File: src/rtl/mmio_uart_tx_pkg.sv
// Shared constants for the memory-mapped UART transmitter: default addresses,
// status bit positions and serializer state encodings.
package mmio_uart_tx_pkg;

  localparam logic [7:0] TX_ADDR_DEF     = 8'hFF;
  localparam logic [7:0] STATUS_ADDR_DEF = 8'hFE;

  localparam int ST_EMPTY_BIT = 0;
  localparam int ST_FULL_BIT  = 1;
  localparam int ST_BUSY_BIT  = 2;
  localparam int ST_OVF_BIT   = 3;
  localparam int ST_COUNT_LSB = 4;

  // IDLE line high | START start bit | DATA 8 bits LSB first | STOP stop bit, may chain
  localparam logic [1:0] S_IDLE  = 2'd0;
  localparam logic [1:0] S_START = 2'd1;
  localparam logic [1:0] S_DATA  = 2'd2;
  localparam logic [1:0] S_STOP  = 2'd3;

  function automatic logic [3:0] sat_count4(input logic [31:0] c);
    return (c > 32'd15) ? 4'hF : c[3:0];
  endfunction

endpackage

File: src/rtl/mmio_uart_tx_fifo.sv
// Synchronous FIFO with combinational read data at the head and an occupancy count.
module mmio_uart_tx_fifo #(
  parameter int WIDTH = 8,
  parameter int DEPTH = 8
) (
  input  logic                     clock,
  input  logic                     clear,
  input  logic                     push,
  input  logic                     pop,
  input  logic [WIDTH-1:0]         wdata,
  output logic [WIDTH-1:0]         rdata,
  output logic                     full,
  output logic                     empty,
  output logic [$clog2(DEPTH):0]   count
);

  localparam int AW = $clog2(DEPTH);

  logic [WIDTH-1:0] mem [DEPTH];
  logic [AW-1:0]    wr_ptr;
  logic [AW-1:0]    rd_ptr;

  assign rdata = mem[rd_ptr];
  assign full  = (count == (AW+1)'(DEPTH));
  assign empty = (count == '0);

  always_ff @(posedge clock) begin
    if (clear) begin
      wr_ptr <= '0;
      rd_ptr <= '0;
      count  <= '0;
    end else begin
      if (push) wr_ptr <= wr_ptr + AW'(1);
      if (pop)  rd_ptr <= rd_ptr + AW'(1);
      case ({push, pop})
        2'b10:   count <= count + (AW+1)'(1);
        2'b01:   count <= count - (AW+1)'(1);
        default: count <= count;
      endcase
    end
  end

  always_ff @(posedge clock) begin
    if (push) mem[wr_ptr] <= wdata;
  end

endmodule

File: src/rtl/mmio_uart_tx.sv
// Console responder on the data-memory bus: stores queue bytes for an 8N1 serializer,
// loads of the status address return FIFO/serializer state one cycle later.
module mmio_uart_tx
  import mmio_uart_tx_pkg::*;
#(
  parameter int         CLKS_PER_BIT = 16,
  parameter int         FIFO_DEPTH   = 8,
  parameter logic [7:0] TX_ADDR      = TX_ADDR_DEF,
  parameter logic [7:0] STATUS_ADDR  = STATUS_ADDR_DEF
) (
  input  logic        clock,
  input  logic        clear,
  input  logic [7:0]  ADDR,
  input  logic [31:0] DIN,
  input  logic        wren,
  output logic [31:0] DOUT,
  output logic        hit,
  output logic        tx,
  output logic        busy
);

  localparam int BW = $clog2(CLKS_PER_BIT);
  localparam int CW = $clog2(FIFO_DEPTH) + 1;
  localparam logic [BW-1:0] BAUD_LAST = BW'(CLKS_PER_BIT - 1);

  logic [1:0]    state;
  logic [BW-1:0] baud;
  logic [2:0]    bit_idx;
  logic [7:0]    shift;
  logic          overflow;

  logic          push_req, stat_wr, push, pop, ovf_set, baud_end;
  logic [7:0]    fifo_rdata;
  logic          fifo_full, fifo_empty;
  logic [CW-1:0] fifo_count;
  logic [7:0]    status;
  logic          unused_din;

  assign unused_din = ^DIN[31:8];

  assign push_req = wren && (ADDR == TX_ADDR);
  assign stat_wr  = wren && (ADDR == STATUS_ADDR);
  assign baud_end = (baud == BAUD_LAST);
  // A pop frees a slot in the same edge, so a push into a full FIFO still lands.
  assign pop      = !fifo_empty && ((state == S_IDLE) || ((state == S_STOP) && baud_end));
  assign push     = push_req && (!fifo_full || pop);
  assign ovf_set  = push_req && !push;
  assign busy     = !fifo_empty || (state != S_IDLE);

  mmio_uart_tx_fifo #(.WIDTH(8), .DEPTH(FIFO_DEPTH)) u_fifo (
    .clock (clock),
    .clear (clear),
    .push  (push),
    .pop   (pop),
    .wdata (DIN[7:0]),
    .rdata (fifo_rdata),
    .full  (fifo_full),
    .empty (fifo_empty),
    .count (fifo_count)
  );

  always_comb begin
    status = '0;
    status[ST_EMPTY_BIT] = fifo_empty;
    status[ST_FULL_BIT]  = fifo_full;
    status[ST_BUSY_BIT]  = busy;
    status[ST_OVF_BIT]   = overflow;
    status[ST_COUNT_LSB +: 4] = sat_count4(32'(fifo_count));
  end

  always_ff @(posedge clock) begin
    if (clear) begin
      DOUT     <= '0;
      hit      <= 1'b0;
      overflow <= 1'b0;
    end else begin
      hit  <= (ADDR == TX_ADDR) || (ADDR == STATUS_ADDR);
      DOUT <= (ADDR == STATUS_ADDR) ? {24'b0, status} : '0;
      if (ovf_set)      overflow <= 1'b1;
      else if (stat_wr) overflow <= 1'b0;
    end
  end

  // tx follows the state present before the edge, giving one cycle from pop to start bit.
  always_ff @(posedge clock) begin
    if (clear) begin
      state   <= S_IDLE;
      baud    <= '0;
      bit_idx <= '0;
      shift   <= '0;
      tx      <= 1'b1;
    end else begin
      tx   <= (state == S_START) ? 1'b0 : (state == S_DATA) ? shift[0] : 1'b1;
      baud <= ((state == S_IDLE) || baud_end) ? '0 : baud + BW'(1);
      case (state)
        S_IDLE: begin
          if (pop) begin
            shift <= fifo_rdata;
            state <= S_START;
          end
        end
        S_START: begin
          if (baud_end) begin
            bit_idx <= '0;
            state   <= S_DATA;
          end
        end
        S_DATA: begin
          if (baud_end) begin
            shift   <= shift >> 1;
            bit_idx <= bit_idx + 3'd1;
            if (bit_idx == 3'd7) state <= S_STOP;
          end
        end
        S_STOP: begin
          if (baud_end) begin
            if (pop) begin
              shift <= fifo_rdata;
              state <= S_START;
            end else begin
              state <= S_IDLE;
            end
          end
        end
        default: state <= S_IDLE;
      endcase
    end
  end

endmodule

File: config.mk
export PLATFORM = ihp-sg13g2
export DESIGN_NAME = mmio_uart_tx
export DESIGN_NICKNAME = d
export VERILOG_FILES = /design/src/rtl/mmio_uart_tx_pkg.sv /design/src/rtl/mmio_uart_tx_fifo.sv /design/src/rtl/mmio_uart_tx.sv
export SDC_FILE = /design/constraint.sdc
export NUM_CORES = 1
export LEC_CHECK = 0
export BUFFER_PORTS_ARGS = -buffer_cell sg13g2_buf_2
export CAP_MARGIN = 20
export CORE_MARGIN = 25
export CORE_UTILIZATION = 51
export DETAILED_ROUTE_END_ITERATION = 12
export PLACE_DENSITY = 0.83
export SLEW_MARGIN = 30
export SYNTH_ARGS = -nofsm -noshare
export SYNTH_HDL_FRONTEND = slang
export SYNTH_HIERARCHICAL = 1
export SYNTH_SLANG_ARGS = --single-unit
File: constraint.sdc
create_clock -name clock -period 1.5 [get_ports clock]
set_clock_uncertainty 0.05 [all_clocks]
set_input_delay 0.225 -clock clock [delete_from_list [all_inputs] [get_ports clock]]
set_output_delay 0.225 -clock clock [all_outputs]
set_load 0.01 [all_outputs]
File: ihp-sg13g2_excerpts/config.mk
# From ihp-sg13g2/config.mk (excerpt)
# The design's config.mk overrides what is set with ?=.
export DONT_USE_CELLS += \
sg13g2_lgcp_1 \
sg13g2_sighold \
sg13g2_slgcp_1 \
sg13g2_dfrbp_2
export MIN_ROUTING_LAYER    ?= Metal2
export MAX_ROUTING_LAYER    ?= Metal5
File: ihp-sg13g2_excerpts/tech.lef
# From ihp-sg13g2/lef/sg13g2_tech.lef (excerpt)
LAYER Metal2
  TYPE ROUTING ;
  DIRECTION VERTICAL ;
  PITCH 0.48 ;
  WIDTH 0.20 ;
END Metal2
LAYER Metal3
  TYPE ROUTING ;
  DIRECTION HORIZONTAL ;
  PITCH 0.42 ;
  WIDTH 0.20 ;
END Metal3
LAYER Metal4
  TYPE ROUTING ;
  DIRECTION VERTICAL ;
  PITCH 0.48 ;
  WIDTH 0.20 ;
END Metal4
LAYER Metal5
  TYPE ROUTING ;
  DIRECTION HORIZONTAL ;
  PITCH 0.42 ;
  WIDTH 0.20 ;
END Metal5
# From ihp-sg13g2/lef/sg13g2_stdcell.lef (excerpt)
SITE CoreSite
  CLASS CORE ;
  SIZE 0.48 BY 3.78 ;
END CoreSite
File: ihp-sg13g2_excerpts/setRC.tcl
# From ihp-sg13g2/setRC.tcl (excerpt)
# Resistance in kohm and capacitance in pF, per um of wire. Final timing uses extracted values instead.
set_layer_rc -layer Metal2 -resistance 2.53519E-03 -capacitance 1.69121E-04
set_layer_rc -layer Metal3 -resistance 1.54329E-03 -capacitance 1.82832E-04
set_layer_rc -layer Metal4 -resistance 6.31424E-04 -capacitance 1.66454E-04
set_layer_rc -layer Metal5 -resistance 6.84051E-04 -capacitance 8.57431E-05
set_wire_rc -signal -resistance 2.07259E-03 -capacitance 1.73072E-04
set_wire_rc -clock -resistance 2.48603E-03 -capacitance 1.44812E-04
File: ihp-sg13g2_excerpts/cells.lib
/* An excerpt, not the whole library; the values are those that the flow read. Cells: for some kinds
   of gate, the type with the most total area after synthesis of run 1. Some cells of the worst
   setup path after layout of run 1 are included. Some of that path's arcs have their delay table,
   in full. Further tables are examples, with their first few index points only. Everything else is
   left out. */
/* ihp-sg13g2/lib/sg13g2_stdcell_typ_1p20V_25C.lib */
library (sg13g2_stdcell_typ_1p20V_25C) {
  delay_model : table_lookup;
  capacitive_load_unit (1,pf);
  leakage_power_unit : "1pW";
  time_unit : "1ns";
  voltage_unit : "1V";
  nom_temperature : 25;
  nom_voltage : 1.2;
  operating_conditions (sg13g2_stdcell_typ_1p20V_25C) {
    process : 1;
    temperature : 25;
    voltage : 1.2;
  }
  power_lut_template (POWER_7x7ds1) {
    variable_1 : input_transition_time;
    variable_2 : total_output_net_capacitance;
  }
  lu_table_template (TIMING_DELAY_7x7ds1) {
    variable_1 : input_net_transition;
    variable_2 : total_output_net_capacitance;
  }
  power_lut_template (passive_POWER_7x1ds1) {
    variable_1 : input_transition_time;
  }
  cell (sg13g2_buf_1) {
    area : 7.2576;
    cell_leakage_power : 110.317;
    pin (X) {
      direction : "output";
      function : "A";
    }
    pin (A) {
      direction : "input";
      capacitance : 0.00226339;
      rise_capacitance : 0.00229273;
      fall_capacitance : 0.00223405;
    }
  }
  cell (sg13g2_dfrbpq_1) {
    area : 48.9888;
    cell_leakage_power : 510.516;
    pin (Q) {
      direction : "output";
      function : "IQ";
    }
    pin (CLK) {
      direction : "input";
      capacitance : 0.00276968;
      rise_capacitance : 0.00296935;
      fall_capacitance : 0.00253673;
      internal_power () {
        rise_power (passive_POWER_7x1ds1) {
          index_1 ("0.0186, 0.0966, 0.174");
          values ( \
            "0.0110468, 0.0106605, 0.0106869" \
          );
        }
      }
    }
    pin (D) {
      direction : "input";
      capacitance : 0.00141962;
      rise_capacitance : 0.00140953;
      fall_capacitance : 0.00142972;
    }
    pin (RESET_B) {
      direction : "input";
      capacitance : 0.00508666;
      rise_capacitance : 0.00509659;
      fall_capacitance : 0.00507838;
    }
    ff (IQ,IQN) {
      clear : "RESET_B'";
      clocked_on : "CLK";
      next_state : "D";
    }
  }
  cell (sg13g2_dfrbpq_2) {
    area : 50.8032;
    pin (Q) {
      direction : "output";
      function : "IQ";
      timing () {
        related_pin : "CLK";
        timing_sense : non_unate;
        timing_type : rising_edge;
        cell_rise (TIMING_DELAY_7x7ds1) {
          index_1 ("0.0186, 0.0966, 0.174, 0.3294, 0.6408, 1.263, 2.5074");
          index_2 ("0.001, 0.0468, 0.078, 0.1296, 0.216, 0.36, 0.6");
          values ( \
            "0.167479, 0.239245, 0.282804, 0.354412, 0.474129, 0.673521, 1.006", \
            "0.205028, 0.276785, 0.320311, 0.392013, 0.511729, 0.711206, 1.04357", \
            "0.230715, 0.302456, 0.345941, 0.417511, 0.537241, 0.736556, 1.0695", \
            "0.269105, 0.340814, 0.384362, 0.455974, 0.575667, 0.774967, 1.10725", \
            "0.3243, 0.396061, 0.439583, 0.511148, 0.630938, 0.830225, 1.16242", \
            "0.400433, 0.47233, 0.515871, 0.587529, 0.707205, 0.906748, 1.23883", \
            "0.502744, 0.575123, 0.618683, 0.690349, 0.810033, 1.00941, 1.34157" \
          );
        }
      }
    }
    pin (CLK) {
      direction : "input";
      capacitance : 0.00277906;
      rise_capacitance : 0.00297907;
      fall_capacitance : 0.00254571;
    }
    pin (D) {
      direction : "input";
      capacitance : 0.00142328;
      rise_capacitance : 0.00141333;
      fall_capacitance : 0.00143324;
    }
    pin (RESET_B) {
      direction : "input";
      capacitance : 0.00513072;
      rise_capacitance : 0.00514108;
      fall_capacitance : 0.00512209;
    }
    ff (IQ,IQN) {
      clear : "RESET_B'";
      clocked_on : "CLK";
      next_state : "D";
    }
  }
  cell (sg13g2_mux2_1) {
    area : 18.144;
    cell_leakage_power : 246.339;
    pin (X) {
      direction : "output";
      function : "(!S*A0)+(S*A1)";
      internal_power () {
        related_pin : "S";
        rise_power (POWER_7x7ds1) {
          index_1 ("0.0186, 0.0966");
          index_2 ("0.001, 0.0234");
          values ( \
            "0.00907677, 0.00945737", \
            "0.00898543, 0.00934673" \
          );
        }
      }
    }
    pin (A0) {
      direction : "input";
      capacitance : 0.00278055;
      rise_capacitance : 0.00282301;
      fall_capacitance : 0.00273808;
    }
    pin (A1) {
      direction : "input";
      capacitance : 0.00288461;
      rise_capacitance : 0.0029269;
      fall_capacitance : 0.00284232;
    }
    pin (S) {
      direction : "input";
      capacitance : 0.00505031;
      rise_capacitance : 0.00509659;
      fall_capacitance : 0.00500403;
    }
  }
  cell (sg13g2_nor2b_1) {
    area : 9.072;
    cell_leakage_power : 130.258;
    pin (Y) {
      direction : "output";
      function : "!(A+!B_N)";
    }
    pin (A) {
      direction : "input";
      capacitance : 0.00292348;
      rise_capacitance : 0.00299738;
      fall_capacitance : 0.00284958;
    }
    pin (B_N) {
      direction : "input";
      capacitance : 0.00226593;
      rise_capacitance : 0.00229613;
      fall_capacitance : 0.00223574;
    }
  }
  cell (sg13g2_or3_1) {
    area : 12.7008;
    pin (X) {
      direction : "output";
      function : "(A+B+C)";
      timing () {
        related_pin : "C";
        timing_sense : positive_unate;
        timing_type : combinational;
        cell_fall (TIMING_DELAY_7x7ds1) {
          index_1 ("0.0186, 0.0966, 0.174, 0.3294, 0.6408, 1.263, 2.5074");
          index_2 ("0.001, 0.0234, 0.039, 0.0648, 0.108, 0.18, 0.3");
          values ( \
            "0.11264, 0.18736, 0.225768, 0.284654, 0.381402, 0.541525, 0.807811", \
            "0.141305, 0.216676, 0.254781, 0.314059, 0.410709, 0.570823, 0.837259", \
            "0.164365, 0.241043, 0.27962, 0.339115, 0.436031, 0.596188, 0.862563", \
            "0.199386, 0.278259, 0.316905, 0.37684, 0.474305, 0.634851, 0.901166", \
            "0.247848, 0.333104, 0.372336, 0.432446, 0.529649, 0.690653, 0.957826", \
            "0.310212, 0.407046, 0.448191, 0.509213, 0.606431, 0.766258, 1.0334", \
            "0.393843, 0.510343, 0.555991, 0.619816, 0.718433, 0.879112, 1.14576" \
          );
        }
      }
    }
    pin (A) {
      direction : "input";
      capacitance : 0.00259423;
      rise_capacitance : 0.00260481;
      fall_capacitance : 0.00258366;
    }
    pin (B) {
      direction : "input";
      capacitance : 0.00252763;
      rise_capacitance : 0.00256438;
      fall_capacitance : 0.00249088;
    }
    pin (C) {
      direction : "input";
      capacitance : 0.00240308;
      rise_capacitance : 0.00249939;
      fall_capacitance : 0.00230678;
    }
  }
  cell (sg13g2_xor2_1) {
    area : 14.5152;
    cell_leakage_power : 184.817;
    pin (X) {
      direction : "output";
      function : "(A^B)";
    }
    pin (A) {
      direction : "input";
      capacitance : 0.00574527;
      rise_capacitance : 0.00581365;
      fall_capacitance : 0.00567688;
    }
    pin (B) {
      direction : "input";
      capacitance : 0.00513561;
      rise_capacitance : 0.00521677;
      fall_capacitance : 0.00505445;
    }
  }
}
; ---- Use of the excerpt's cells after synthesis of run 1
[synth_cell_usage]
columns = cell_type, n, total_area_um2
row1 = dfrbpq_1, 105, 5143.8
row2 = mux2_1, 88, 1596.7
row3 = buf_1, 29, 210.5
row4 = nor2b_1, 20, 181.4
row5 = xor2_1, 8, 116.1
row6 = or3_1, 3, 38.1
row7 = types not in the excerpt (27), 144, 1852.4
row8 = all cells, 397, 9139.1

; ---- Worst setup path after layout of run 1, arc by arc
; Loads are pin plus wire capacitance. Wire resistance can move a delay away from a plain table lookup.
[layout_path_start]
kind = register to register
launch_clock_arrival_ns = 0.3355
[layout_arcs]
columns = cell_type, arc, edges, input_wire_delay_ns, input_slew_ns, load_pF, arc_delay_ns, out_arrival_ns
row1 = dfrbpq_2, CLK -> Q, rise -> rise, 0.0000, 0.0379, 0.0096, 0.1903, 0.5258
row2 = nor3_2, B -> Y, rise -> fall, 0.0001, 0.0341, 0.0081, 0.0401, 0.5660
row3 = nor2b_2, B_N -> Y, fall -> fall, 0.0001, 0.0304, 0.0108, 0.0884, 0.6545
row4 = nand3b_1, A_N -> Y, fall -> fall, 0.0002, 0.0338, 0.0042, 0.1020, 0.7567
row5 = o21ai_1, A1 -> Y, fall -> rise, 0.0000, 0.0712, 0.0076, 0.1327, 0.8894
row6 = nand2b_1, A_N -> Y, rise -> rise, 0.0001, 0.1093, 0.0029, 0.0946, 0.9841
row7 = and3_2, A -> X, rise -> rise, 0.0000, 0.0324, 0.0348, 0.1831, 1.1672
row8 = nand2_2, B -> Y, rise -> fall, 0.0010, 0.0961, 0.0167, 0.0958, 1.2639
row9 = or3_1, C -> X, fall -> fall, 0.0001, 0.0764, 0.0092, 0.1612, 1.4252
row10 = buf_4, A -> X, fall -> fall, 0.0001, 0.0514, 0.0408, 0.1052, 1.5305
row11 = mux2_1, S -> X, fall -> rise, 0.0014, 0.0453, 0.0058, 0.1416, 1.6736
[layout_path_end]
arrival_ns = 1.6736
required_time_ns = 1.6704
slack_ns = -0.0032

==> flow_summary.yaml, run 1 <==
run_status:
  status: "complete, but fails checks"
  failed_checks: "max-fanout violations, negative setup slack"
sta:
  setup_slack_ns: -0.00318
  worst_slew_pin_slew_ns: 0.297
  finalSetupViolations: 1
  hold_violations: 0
  max_clock_freq_ghz: 0.665
  drv_fanout: 1
  rsz0062_at_grt: "true"
  fin_crit_sh_pct: 100
  timing.final.max_slew_violations: 0
  min_period_ns: 1.50
  max_slew_margin_pct: 88.2
clock_network:
  clk_latency_ns: 0.34
  cts_num_sinks: 105
  path_clk_slew_ns: 0.04
  clock_path_buffers: 2
  ctsHtreeMaxLevel: 4
  cts_tree: "built"
  ctsHoldBuffers: 0
  cts_root_buffer: "sg13g2_buf_4"
  number_of_buffers_added_by_the_clock_tree_synthesis_step: 17
global_route:
  grt_pass1_vias: 3443
  grt_max_degree: 17
  grt_first_pass_wirelength_um: 23600
  overflow: 0
  grt_usage_pct: 6.15
  initial_antenna_violation_count: 0
yosys:
  synth.top_cells.by_count: "105 x sg13g2_dfrbpq_1, 88 x sg13g2_mux2_1, 29 x sg13g2_buf_1, 20 x sg13g2_nor2b_1, 17 x sg13g2_nor2_1"
  ys_dominant_reg_cell: "sg13g2_dfrbpq_1"
  synth.most_common_cell: "sg13g2_dfrbpq_1"
  yosys-mux-area-fraction_pct: 24.1
  synth.avg_cell_area_um2: 23.0
  synth_area_um2: 9140
  yosys.area_share.simple_pct: 10.4
  complex_gate_fraction_of_the_synthesized_area_pct: 1.94
  synth-xor-area-share_pct: 2.06
  synth_cell_types: 33
  ys_ff_latch: 105
  synth_comb_area_leader: "multiplexers"
  synth_top_cell_by_area: "sg13g2_dfrbpq_1"
  yosysSeqAreaShare_pct: 56.3
  synth-warning-count: 4
  yosysTopAreaCellShare_pct: 56.3
  synthesis.instances: 397
  yosys-top-cells-area: "sg13g2_dfrbpq_1 56%, sg13g2_mux2_1 17%, sg13g2_mux4_1 6.7%"
layout:
  flow.area_growth_from_synthesis_pct: 19.9
  finalCoreUtilization_pct: 62.3
  fraction_of_final_layout_cells_with_drive_strength_greater_than_1_pct: 13.7
  antenna-diode-count: 0
  final_net_count: 620
floorplan:
  core_region_area_um2: 17600
  num_rows: 35
  effective_utilization_at_floorplan_pct: 52.0
  dieWidth_um: 184
  ios: 78
  die_height_um: 184
  die-area_um2: 33800
  tap-cell-count: 0
power:
  reported_leakage_power_nw: 474
  power_per_standard_cell_area_nw_per_um2: 604
  finalPower_w: 0.00662
  worst_ir_drop_vdd_mv: 8.07
routing:
  vias: 3223
  wire_length_reported_by_the_detailed_router_um: 15000
  drtIter0Drc: 144
  vias_per_cell: 5.46
  antenna_left: 0
  length_of_the_first_detailed_routing_pass_in_iterations: 4
  drc: 0
  detail_route.wl_per_cell_um: 25.4
worst_setup_path:
  timing.critical_path.cells: "nor3_2 > nor2b_2 > nand3b_1 > o21ai_1 > nand2b_1 > and3_2 > nand2_2 > or3_1 > buf_4 > mux2_1"
  slowest_delay_ns: 0.19
  timing.critical_path.arrival_ns: 1.67
  worst_ep_required_time_ns: 1.67
  path_max_fanout: 6
  setup.worst_path.end_class: "flip-flop"
  critical_path_buf_inv_count: 1
  worst_setup_path_start_kind: "flip-flop"
  largest_delay_share_family_worst_path: "simple AND/OR/NAND/NOR gates"
  critical_path_class: "reg2reg"
  timing.critical_path.slowest_stage_cell: "sg13g2_dfrbpq_2"
flow_run:
  drv.max_cap_violation_count: 0
placed_design:
  gp_routability_congestion: 0.527
  io_buffers: 29
  dp_slack_ns: -0.0461
  detailed_place_hpwl_um: 11500
hold_path:
  worstHoldPathType: "in2reg"
[repair_timing]
| item | 4_1_cts | 5_1_grt |
|---|---|---|
| setup buffers | 3 | 1 |
| pin swaps | 2 | 6 |
| setup endpoints to repair | 36 | 59 |
| gates resized for setup | 0 | 8 |
[worst paths after layout]
path	startpoint	end	slack (ns)	cells past startpoint
max reg2reg	u_fifo/count[1]	u_fifo/mem[4][5]	-0.003	10
max	u_fifo/count[1]	u_fifo/mem[4][5]	-0.003	10
min reg2reg	overflow	DOUT[3]	0.23	1
min	clear	u_fifo/count[1]	0.03	2
[cells by family (layout without fill, tap and decap cells)]
family | count (synthesis) | after routing
simple gates | 104 | 104
flops | 105 | 105
xor+xnor | 13 | 13
mux | 104 | 104
other cells | 3 | 129
buf+inv | 50 | 117
compound gates | 18 | 18
[power breakdown]
part | internal [W] | switching (W)
Sequential | 0.00397 | 0.0000718
Combinational | 0.000538 | 0.000479
Clock | 0.000879 | 0.000682
Total | 0.00539 | 0.00123
[per-stage QoR]
stage / area, um2 / instances / hold slack, ns / TNS, ns
final: 11000 / 590 / 0.0255 / -0.00318
after CTS: 10900 / 589 / 0.00820 / -0.00108
after detailed placement: 10400 / 554 / 0.224 / -0.955
after global routing: 11000 / 590 / 0.00531 / -3.01
after global placement: 10400 / 554 / 0.211 / 0
after floorplan: 10100 / 523 / 0.204 / -1.32
[layer usage]
| layer | global-route usage, % | vias up | routed length, um |
|---|---|---|---|
| Metal5 | 0 | - | 0 |
| Metal4 | 0.0667 | 0 | 292 |
| Metal2 | 16.3 | 1462 | 8490 |
| Metal3 | 9.06 | 53 | 6210 |
| Metal1 | - | 1708 | - |
[cell usage in the layout (no fill, tap or decap), types with 5 or more instances in the layout]
master and count:
sg13g2_nand2b_1 6, sg13g2_nor3_1 8, sg13g2_o21ai_1 8, sg13g2_and2_1 11, sg13g2_nor2b_1 18, sg13g2_dfrbpq_1 102
sg13g2_xnor2_1 5, sg13g2_buf_1 38, sg13g2_nor2_2 5, sg13g2_buf_2 35, sg13g2_mux2_1 88, sg13g2_xor2_1 8
sg13g2_a21oi_1 6, sg13g2_buf_4 5, sg13g2_inv_1 14, sg13g2_nand3_1 9, sg13g2_nand2_1 10, sg13g2_tiehi 105
sg13g2_mux4_1 16, sg13g2_tielo 24, sg13g2_buf_8 25, sg13g2_nor2_1 17
[cell type report]
| type | instances | area [um2] |
|---|---|---|
| clock inverter | 7 | 38.1 |
| multi-input combinational | 239 | 3540 |
| fill | 857 | 6630 |
| timing repair buffer | 78 | 806 |
| tie | 129 | 936 |
| inverter | 7 | 38.1 |
| clock buffer | 25 | 450 |
| sequential | 105 | 5150 |
[sequential cells by signal (all words and copies together) (netlist names), named ones only]
signal         count
baud               4
u_fifo/mem        64
u_fifo/rd_ptr      3
overflow           1
u_fifo/count       4
tx                 1
hit                1
u_fifo/wr_ptr      3
shift              8
DOUT               8
state              2
bit_idx            3
No activity file was read; power rests on OpenSTA's default activity.
==> run 2, diff against run 1 <==
--- a/config.mk
+++ b/config.mk
@@ -7,10 +7,10 @@
 export LEC_CHECK = 0
 export BUFFER_PORTS_ARGS = -buffer_cell sg13g2_buf_2
 export CAP_MARGIN = 20
-export CORE_MARGIN = 25
-export CORE_UTILIZATION = 51
+export CORE_MARGIN = 22
+export CORE_UTILIZATION = 30
 export DETAILED_ROUTE_END_ITERATION = 12
-export PLACE_DENSITY = 0.83
+export PLACE_DENSITY = 0.56
 export SLEW_MARGIN = 30
 export SYNTH_ARGS = -nofsm -noshare
 export SYNTH_HDL_FRONTEND = slang
==> flow_summary.yaml, run 2 (synthesized netlist as in run 1, its figures left out) <==
sta:
  drv_fanout: 1
  max_slew_margin_pct: 86.5
  timing.final.max_slew_violations: 0
  finalSetupViolations: 47
  rsz0062_at_grt: "true"
  max_clock_freq_ghz: 0.652
  min_period_ns: 1.53
  hold_violations: 0
  setup_slack_ns: -0.0335
  worst_slew_pin_slew_ns: 0.338
  fin_tns_setup_ns: -0.920
  fin_crit_sh_pct: 102
  worst_hold_slack_ns: 0.0710
routing:
  drc: 0
  antenna_left: 0
  wire_length_reported_by_the_detailed_router_um: 15300
  length_of_the_first_detailed_routing_pass_in_iterations: 4
  vias_per_cell: 5.28
  drtIter0Drc: 100
  vias: 3127
  detail_route.wl_per_cell_um: 25.8
clock_network:
  clock_path_buffers: 2
  cts_root_buffer: "sg13g2_buf_8"
  cts_num_sinks: 105
  ctsHtreeMaxLevel: 4
  cts_tree: "built"
  path_clk_slew_ns: 0.03
  number_of_buffers_added_by_the_clock_tree_synthesis_step: 17
  clk_latency_ns: 0.30
run_status:
  status: "complete, but fails checks"
  failed_checks: "max-fanout violations, negative setup slack"
floorplan:
  effective_utilization_at_floorplan_pct: 30.8
  die-area_um2: 47800
  tap-cell-count: 0
  die_height_um: 219
  num_rows: 45
  core_region_area_um2: 29600
  dieWidth_um: 219
  ios: 78
global_route:
  grt_first_pass_wirelength_um: 23200
  grt_usage_pct: 4.33
  grt_pass1_vias: 3396
  global_route.peak_usage_layer: "Metal2"
  use_metal2_pct: 10.2
  initial_antenna_violation_count: 0
  overflow: 0
  grt_use_metal4_pct: 0
  grt_max_degree: 17
  grt_util_metal3_pct: 7.37
layout:
  largest-register: "u_fifo/mem"
  largest_registers: "u_fifo/mem: 64 flops, DOUT: 8 flops, shift: 8 flops"
  flow.area_growth_from_synthesis_pct: 23.6
  largest_reg_flops: 64
  final_net_count: 622
  fraction_of_final_layout_cells_with_drive_strength_greater_than_1_pct: 13.5
  layout_commonest_cell: "sg13g2_tiehi"
  layout_common_cells: "105 x sg13g2_tiehi, 102 x sg13g2_dfrbpq_1, 88 x sg13g2_mux2_1"
  antenna-diode-count: 0
placed_design:
  dp_slack_ns: -0.0501
  gp_routability_congestion: 0.579
  detailed_place_hpwl_um: 11000
  io_buffers: 29
worst_setup_path:
  slowest_delay_ns: 0.20
  critical_path_buf_inv_count: 1
  worst_setup_path_start_kind: "flip-flop"
  timing.critical_path.slowest_stage_cell: "sg13g2_and3_2"
  timing.critical_path.arrival_ns: 1.66
  path_max_fanout: 8
  largest_delay_share_family_worst_path: "simple AND/OR/NAND/NOR gates"
  worst_ep_required_time_ns: 1.63
  timing.critical_path.cells: "nor3_2 > nor2b_2 > nand3b_1 > o21ai_1 > nand2b_1 > and3_2 > nand2b_2 > or3_1 > buf_8 > mux2_1"
  setup.worst_path.end_class: "flip-flop"
  critical_path_class: "reg2reg"
hold_path:
  worstHoldPathType: "in2reg"
power:
  clock_power_share_pct: 32.9
  swShare_pct: 18.4
  power.switching_w: 0.00140
  reported_leakage_power_nw: 1210
  power_per_standard_cell_area_nw_per_um2: 674
  worst_ir_drop_vdd_mv: 7.53
  internal-power_w: 0.00621
  power_frac_seq_pct: 53.2
  power.share.combinational_pct: 13.9
flow_run:
  drv.max_cap_violation_count: 0
## run 2: layer usage
metal / wire length (um) / share of wire [%] / up-vias
Metal3: 7080 / 46 / 22
Metal5: 0 / 0 / -
Metal1: - / - / 1724
Metal2: 8080 / 53 / 1381
Metal4: 119 / 0.78 / 0
## run 2: repair_timing
| item | 4_1_cts | 5_1_grt |
|---|---|---|
| hold buffers | 0 | 0 |
| gates cloned | 0 | 0 |
| resized for setup | 1 | 8 |
| setup buffers | 5 | 2 |
| endpoints found under the hold margin | 0 | 0 |
| pin swaps | 5 | 3 |
| setup endpoints to repair | 26 | 73 |
## run 2: worst paths after layout
kind,slack [ns],depth (start not counted),end,from
worst max-delay path,-0.03,10,u_fifo/mem[0][2],u_fifo/count[2]
worst min-delay path,0.07,3,hit,ADDR[6]
worst max register to register,-0.03,10,u_fifo/mem[0][2],u_fifo/count[2]
worst min register to register,0.23,1,DOUT[3],overflow
## run 2: worst register-to-register path: stages, from the launching register on
cell and delay, ns:
sg13g2_dfrbpq_2 0.19, sg13g2_nor3_2 0.04, sg13g2_nor2b_2 0.09, sg13g2_nand3b_1 0.10
sg13g2_o21ai_1 0.14, sg13g2_nand2b_1 0.10, sg13g2_and3_2 0.20, sg13g2_nand2b_2 0.08
sg13g2_or3_1 0.18, sg13g2_buf_8 0.11, sg13g2_mux2_1 0.14
## run 2: final cells by class
class / count / area [um2]
fill: 1791 / 18300
inverter: 7 / 38.1
sequential: 105 / 5150
timing repair buffer: 80 / 782
multi-input combinational: 239 / 3550
clock inverter: 7 / 38.1
clock buffer: 25 / 807
tie: 129 / 936
## run 2: stage by stage
stage                     utilization, %  total power (W)  std cells  area, um2
after floorplan                        -          0.00483        523      10100
after global placement              35.0          0.00507        554      10400
after detailed placement            35.0          0.00509        554      10400
after CTS                           38.0          0.00763        591      11300
after global routing                38.1          0.00787        592      11300
final                               38.1          0.00761        592      11300
## run 2: power groups by stage
stage / combinational [W] / clock [W] / sequential [W]
2_1_floorplan: 0.000764 / 0 / 0.00407
3_5_place_dp: 0.00100 / 0 / 0.00409
4_1_cts: 0.00101 / 0.00257 / 0.00405
5_1_grt: 0.00116 / 0.00265 / 0.00406
3_3_place_gp: 0.000986 / 0 / 0.00408
6_report: 0.00106 / 0.00251 / 0.00405
